`src/rtl/register_file_pkg.sv`:
```
// Shared widths and types for the register file.
package register_file_pkg;
  localparam int unsigned RF_DATA_WIDTH = 32;
  localparam int unsigned RF_ADDR_WIDTH = 5;
  localparam int unsigned NUM_REGS      = 2 ** RF_ADDR_WIDTH;

  typedef logic [RF_ADDR_WIDTH-1:0] reg_idx_t;
  typedef logic [RF_DATA_WIDTH-1:0] word_t;
endpackage

```
`src/rtl/register_file_if.sv`:
```
// Read/write port bundle. The master drives indices and write data,
// and the slave (the register file) returns the read data.
interface register_file_if #(
  parameter int unsigned DATA_WIDTH = 32,
  parameter int unsigned ADDR_WIDTH = 5
);
  logic [ADDR_WIDTH-1:0] read_reg1;
  logic [ADDR_WIDTH-1:0] read_reg2;
  logic [ADDR_WIDTH-1:0] write_reg;
  logic [DATA_WIDTH-1:0] write_data;
  logic                  write_enable;
  logic [DATA_WIDTH-1:0] read_data1;
  logic [DATA_WIDTH-1:0] read_data2;

  modport master (
    output read_reg1, read_reg2, write_reg, write_data, write_enable,
    input  read_data1, read_data2
  );

  modport slave (
    input  read_reg1, read_reg2, write_reg, write_data, write_enable,
    output read_data1, read_data2
  );
endinterface

```
`src/rtl/register_file_read_port.sv`:
```
// Combinational read mux. REGISTER_FILE_ZERO_REG_EN forces index 0 to read as zero.
module register_file_read_port #(
  parameter int unsigned DATA_WIDTH = 32,
  parameter int unsigned ADDR_WIDTH = 5
) (
  input  logic [ADDR_WIDTH-1:0] addr,
  input  logic [DATA_WIDTH-1:0] regs [2**ADDR_WIDTH],
  output logic [DATA_WIDTH-1:0] data
);
  always_comb begin
    data = regs[addr];
`ifdef REGISTER_FILE_ZERO_REG_EN
    if (addr == '0) data = '0;
`endif
  end
endmodule

```
`src/rtl/register_file.sv`:
```
// 2**ADDR_WIDTH x DATA_WIDTH register file: two combinational reads, one synchronous write.
// Optional macro REGISTER_FILE_ZERO_REG_EN hardwires register 0 to zero.
module register_file
  import register_file_pkg::*;
#(
  parameter int unsigned DATA_WIDTH = RF_DATA_WIDTH,
  parameter int unsigned ADDR_WIDTH = RF_ADDR_WIDTH
) (
  input  logic            clk,
  input  logic            reset,
  register_file_if.slave  bus
);
  localparam int unsigned DEPTH = 2 ** ADDR_WIDTH;

  logic [DATA_WIDTH-1:0] regs [DEPTH];
  logic                  wr_ok;

  always_comb begin
    wr_ok = bus.write_enable;
`ifdef REGISTER_FILE_ZERO_REG_EN
    if (bus.write_reg == '0) wr_ok = 1'b0;
`endif
  end

  // Reset wins over a coincident write.
  always_ff @(posedge clk) begin
    if (reset) begin
      regs <= '{default: '0};
    end else if (wr_ok) begin
      regs[bus.write_reg] <= bus.write_data;
    end
  end

  register_file_read_port #(
    .DATA_WIDTH(DATA_WIDTH),
    .ADDR_WIDTH(ADDR_WIDTH)
  ) u_rd1 (
    .addr (bus.read_reg1),
    .regs (regs),
    .data (bus.read_data1)
  );

  register_file_read_port #(
    .DATA_WIDTH(DATA_WIDTH),
    .ADDR_WIDTH(ADDR_WIDTH)
  ) u_rd2 (
    .addr (bus.read_reg2),
    .regs (regs),
    .data (bus.read_data2)
  );
endmodule

```
`src/flat_wrapper.sv`:
```
// flat-port wrapper written by rule: the top's interface ports become plain ports
module register_file_flat import register_file_pkg::*;
#(
  parameter int unsigned DATA_WIDTH = RF_DATA_WIDTH,
  parameter int unsigned ADDR_WIDTH = RF_ADDR_WIDTH
)
  (clk, reset, bus_read_reg1, bus_read_reg2, bus_write_reg, bus_write_data, bus_write_enable, bus_read_data1, bus_read_data2);
  register_file_if #(.DATA_WIDTH(DATA_WIDTH), .ADDR_WIDTH(ADDR_WIDTH)) bus_i ();
  input  logic clk;
  input  logic reset;
  input wire logic [$bits(bus_i.read_reg1)-1:0] bus_read_reg1;
  input wire logic [$bits(bus_i.read_reg2)-1:0] bus_read_reg2;
  input wire logic [$bits(bus_i.write_reg)-1:0] bus_write_reg;
  input wire logic [$bits(bus_i.write_data)-1:0] bus_write_data;
  input wire logic [$bits(bus_i.write_enable)-1:0] bus_write_enable;
  output wire logic [$bits(bus_i.read_data1)-1:0] bus_read_data1;
  output wire logic [$bits(bus_i.read_data2)-1:0] bus_read_data2;
  assign bus_i.read_reg1 = bus_read_reg1;
  assign bus_i.read_reg2 = bus_read_reg2;
  assign bus_i.write_reg = bus_write_reg;
  assign bus_i.write_data = bus_write_data;
  assign bus_i.write_enable = bus_write_enable;
  assign bus_read_data1 = bus_i.read_data1;
  assign bus_read_data2 = bus_i.read_data2;
  register_file #(.DATA_WIDTH(DATA_WIDTH), .ADDR_WIDTH(ADDR_WIDTH)) u_core (.clk(clk), .reset(reset), .bus(bus_i));
endmodule
```
`config.mk`:
```
export PLATFORM = asap7
export DESIGN_NAME = register_file_flat
export DESIGN_NICKNAME = d
export VERILOG_FILES = /design/src/rtl/register_file_pkg.sv /design/src/rtl/register_file_if.sv /design/src/rtl/register_file_read_port.sv /design/src/rtl/register_file.sv /design/src/flat_wrapper.sv
export SDC_FILE = /design/constraint.sdc
export NUM_CORES = 2
export LEC_CHECK = 0
export ABC_CLOCK_PERIOD_IN_PS = 380
export BUFFER_PORTS_ARGS = -buffer_cell BUFx2_ASAP7_75t_R
export CAP_MARGIN = 20
export CORE_MARGIN = 1
export CORE_UTILIZATION = 30
export CORNER = BC
export DETAILED_ROUTE_END_ITERATION = 10
export MAX_ROUTING_LAYER = M5
export PLACE_DENSITY = 0.49
export SLEW_MARGIN = 30
export SYNTH_ARGS = -nofsm -noshare
export SYNTH_HDL_FRONTEND = slang
export SYNTH_SLANG_ARGS = --single-unit
```
`constraint.sdc`:
```
# times in ps, capacitances in fF
create_clock -name clk -period 380 [get_ports clk]
set_input_delay 0 -clock clk [delete_from_list [all_inputs] [get_ports clk]]
set_output_delay 0 -clock clk [all_outputs]
set_load 10 [all_outputs]
```
Yosys cells after proc, flatten, opt, wreduce, memory -nomap -nowiden

Index checks and enable logic that the tools add are counted.

Word-level logic and storage cells: 49
Input port bits: 50
Output and inout port bits: 64
RAM bits: 0
Bits in latches: 0
Bits in read-only memories: 0
Flip-flop bits (word level): 1024
Memories kept: 0

Muxes and demuxes: 9
$lt $le $gt $ge: 4
Multipliers: 0
Add/subtract/negate cells: 0
Reduce and logical (&&, ||, !) cells: 1
Shifts and indexed selects: 0
Bitwise gates (word level): 3
Equality and inequality tests: 0
Divide/modulo/power cells: 0

Operators with widths:

| kind                                                                          | count |
|---|---|
| 1024-bit bitwise mux                                                          | 1 |
| 32-bit binary-select mux with 5-bit select                                    | 2 |
| 32-bit demux with 5-bit select                                                | 1 |
| 32-bit two-way mux                                                            | 5 |
| 6-bit greater-or-equal comparator (second input constant)                     | 3 |
| 5-bit inverter with 6-bit output                                              | 3 |
| 6-bit by 1-bit less-than comparator with 1-bit output (second input constant) | 1 |
| 1-bit logical AND                                                             | 1 |

Depth between registers and ports, before layout

Depth after elaboration: 6
Gate-level depth with buffers: 8
Depth with buffers taken out: 5

Hierarchy

Synthesis repeated with hierarchy kept, for this count alone.

Cell total of the unflattened synthesis: 7941
Area total of the unflattened synthesis: 924.110 µm²

Modules (own cells, without submodules):

| module                  | cells each | sequential area each (µm²) | times used | area each (µm²) |
|---|---|---|---|---|
| register_file           | 4677       | 298.598                    | 1          | 601.892 |
| register_file_read_port | 1632       | 0.000                      | 2          | 161.109 |

Least setup slack after synthesis

OpenSTA, ideal clock, no wires.

Path type: in2out
Start point: input bus_read_reg1[1]
End point: output bus_read_data1[22]
Setup slack: 202.9 ps
Arrival: 177.1 ps
Required time: 380.0 ps
Buffers on the path: 3
Stages on the path: 7
Cells stage by stage: BUFx6f > BUFx2 > BUFx2 > OA211x2 > OR3x1 > AO33x2 > AO221x1

Longest elaborated chain between the ends: 4

Ends and longest elaborated chain:

| element                                                | RTL line                      | source |
|---|---|---|
| from (decl)                                            | flat_wrapper.sv:11            | `input wire logic [$bits(bus_i.read_reg1)-1:0] bus_read_reg1;` |
| 5-bit inverter with 6-bit output (not written as such) | register_file_read_port.sv:11 | `data = regs[addr];` |
| 32-bit binary-select mux with 5-bit select             | register_file_read_port.sv:11 |  |
| 32-bit two-way mux (not written as such) (2 in a row)  | register_file_read_port.sv:11 |  |
| to (decl)                                              | flat_wrapper.sv:16            | `output wire logic [$bits(bus_i.read_data1)-1:0] bus_read_data1;` |

Every way passes these cells. The select of a mux whose other input is x is not followed.

Worst setup path in the final report

Start point: input bus_read_reg1[2]
End point: output bus_read_data1[15]

Same word-level chain as after synthesis.

==> impl_metrics.tcl <==
set metrics [dict create \
    num_antenna_cells 0 \
    crit_path_start "bus_read_reg1[2]" \
    power_uw 9640 \
    grt_pass1_wl_mm 40.7 \
    drv_slew 0 \
    final_hold_viol_count 0 \
    power_density_mw_per_mm2 10700 \
    dr.pass1.iters 5 \
    grt_pass1_vias 58656 \
    rows 199 \
    cts_made_buffers 56 \
    ys_ff_latch 1024 \
    overflow 0 \
    synth_nets 7118 \
    holdWs_ps 10.9 \
    hold_class "in2reg" \
    yosys_warnings 1 \
    layout_setup_ws_ps 41.6 \
    crit_chain "BUFx2 > BUFx3 > AND2x2 > BUFx6f > OA211x2 > OR4x1 > AO221x1 > BUFx2" \
    track_usage_pct 14.1 \
    cts-root-buf "BUFx16f" \
    cp-end-kind "primary output" \
    routed_wl_mm 29.6 \
    tritoncts "built" \
    slew_headroom_pct 30.3 \
    cts_sinks 1024 \
    largest_register "u_core.regs" \
    place_congestion 0.629 \
    post-dp-hpwl_mm 17.3 \
    ff2ff_path_depth 4 \
    slowest_stage "AND2x2" \
    rsz0062_at_grt "false" \
    vias_per_cell 9.61 \
    post_cts_resize_count 0 \
    crit_fanout 42 \
    tightest_slew_ps 223 \
    cap_viol_max_count 0 \
    fmax_mhz 2960 \
    skew_ps 0 \
    grt_max_degree 88 \
    final_cells 7457 \
    first_iter_violations 2157 \
    wl_per_cell_um 3.97 \
    path_depth 8 \
    initial_core_util_pct 30.1 \
    numPortBuffers 113 \
    die_y_um 55.8 \
    r2r_end "u_core.regs[335]" \
    dp_cells 7185 \
    largest_register_ffs 1024 \
    max_stage_delay_ps 50 \
    start_kind "input port" \
    crit_family "buffers and inverters" \
    status "finished, final reports clean" \
    antenna_left 0 \
    period_needed_ps 338 \
    cts_buffer_depth 3 \
    ir_worst_vdd_v 0.00772 \
    netlist_area_um2 869 \
    vias 71625 \
    setup_viol 0 \
    worst-path-buf-inv 4 \
    yosysSeqAreaShare_pct 34.3 \
    ys_types 19 \
    synthToLayoutAreaGrowth_pct 3.26 \
    chipWidth_um 55.8 \
    cpMostUsedCell "BUFx2" \
    p_leak_uw 0.650 \
    ff2ff_setup_slack_ps 273 \
    die_area_mm2 0.00312 \
    fin_setup_tns_ps 0 \
    endpoint "bus_read_data1[15]" \
    arrival_ps 338 \
    io_pins 114 \
    drc 0 \
    coreArea_mm2 0.00289 \
    required_ps 380 \
    cts_setup_buffers 0 \
    avgSynthCellArea_um2 0.123 \
    clkLatencyLatePin_ps 78 \
    htree_levels 2 \
    layout.nets 6862 \
    synthCells 7068 \
    drive_gt1_share_pct 40.8 \
    place_ws_ps 55.0 \
    reg_top3 "u_core.regs (1024)" \
    worstSetupPathType "in2out" \
    period_share_pct 89.0 \
    hold_buffers 168 \
    regToRegStartpoint "u_core.regs[335]" \
    clkTransAtPathRegs_ps 15 \
]
## layout by cell type, fill, tap and decap left out, types with 8 or more instances in the layout
cell,Yosys,layout
BUFx6f,26,75
OR4x1,132,128
BUFx12,0,8
AO33x2,64,64
AO21x1,320,320
BUFx2,723,290
OR3x1,262,262
AND2x2,10,10
BUFx4f,17,8
BUFx3,58,174
NAND2x2,6,10
INVx3,0,11
INVx1,525,520
OR2x2,8,8
NAND2x1,1742,1738
OA211x2,2048,2048
AO221x1,64,64
BUFx24,0,59
DFFHQNx1,1024,1024
## power by group
| part | internal (uW) | switching, uW |
|---|---|---|
| registers | 4140 | 47.2 |
| clock network | 2380 | 1590 |
| logic | 594 | 892 |
| total | 7110 | 2530 |
## layout make-up
| type | count | area (um2) |
|---|---|---|
| fill | 13143 | 1990 |
| multi-input combinational | 4671 | 479 |
| sequential | 1024 | 299 |
| timing repair buffer | 534 | 48.4 |
| clock buffer | 89 | 30.1 |
| inverter | 525 | 23.1 |
| tap | 599 | 17.5 |
| clock inverter | 15 | 1.47 |
## kinds of logic after synthesis
family	after synthesis	share of synthesized area (%)
buffers and inverters	1373	10.7
AOI/OAI and AO/OA	2496	32.8
DFF	1024	34.3
and+or+nand+nor	2175	22.1
## worst min-delay path by stage
| stage | start | to | slack, ps | depth (start not counted) |
|---|---|---|---|---|
| 6_report | bus_write_data[12] | u_core.regs[332] | 11 | 5 |
| 5_1_grt | bus_write_data[12] | u_core.regs[332] | 4 | 5 |
| 4_1_cts | bus_write_data[22] | u_core.regs[214] | 0.01 | 5 |
| 3_5_place_dp | bus_write_data[29] | u_core.regs[797] | 56 | 2 |
| 3_3_place_gp | bus_write_data[20] | u_core.regs[692] | 56 | 2 |
| 2_1_floorplan | bus_write_data[8] | u_core.regs[1000] | 11 | 1 |
## layer usage
metal	global-route usage [%]	vias to the layer above	share of wire (%)	routed length [um]
M1	-	24762	-	-
M2	27.8	41705	42	12500
M3	21.3	4853	47	13800
M4	2.11	305	9.3	2740
M5	1.49	0	1.9	574
M6	-	0	0	0
M7	-	-	0	0
## per-stage QoR
| stage | area (um2) | utilization [%] |
|---|---|---|
| 2_1_floorplan | 869 | - |
| 3_3_place_gp | 853 | 29.5 |
| 3_5_place_dp | 854 | 29.6 |
| 4_1_cts | 898 | 31.1 |
| 5_1_grt | 898 | 31.1 |
| 6_report | 898 | 31.1 |
## worst register-to-register path: cells and delay by family, from the launching register on
kind                   cells  stage delay [ps]
DFF                        1               36
buffers and inverters      2               26
AOI/OAI and AO/OA          2               43
## Yosys cell counts
library cell / n / area share, %
AND3x1: 9 / 0.091
DFFHQNx1: 1024 / 34
NAND2x2: 6 / 0.10
INVx1: 525 / 2.6
BUFx3: 58 / 0.58
AO21x1: 320 / 3.2
BUFx6f: 26 / 0.44
OA211x2: 2048 / 27
AO33x2: 64 / 1.1
OR4x1: 132 / 1.5
NOR2x1: 6 / 0.060
AND2x2: 10 / 0.10
OR3x1: 262 / 2.6
NAND2x1: 1742 / 18
BUFx4f: 17 / 0.23
AO221x1: 64 / 1.1
BUFx2: 723 / 6.1
OR2x2: 8 / 0.080
BUFx12f: 24 / 0.72
No activity file was read; power rests on OpenSTA's default activity.
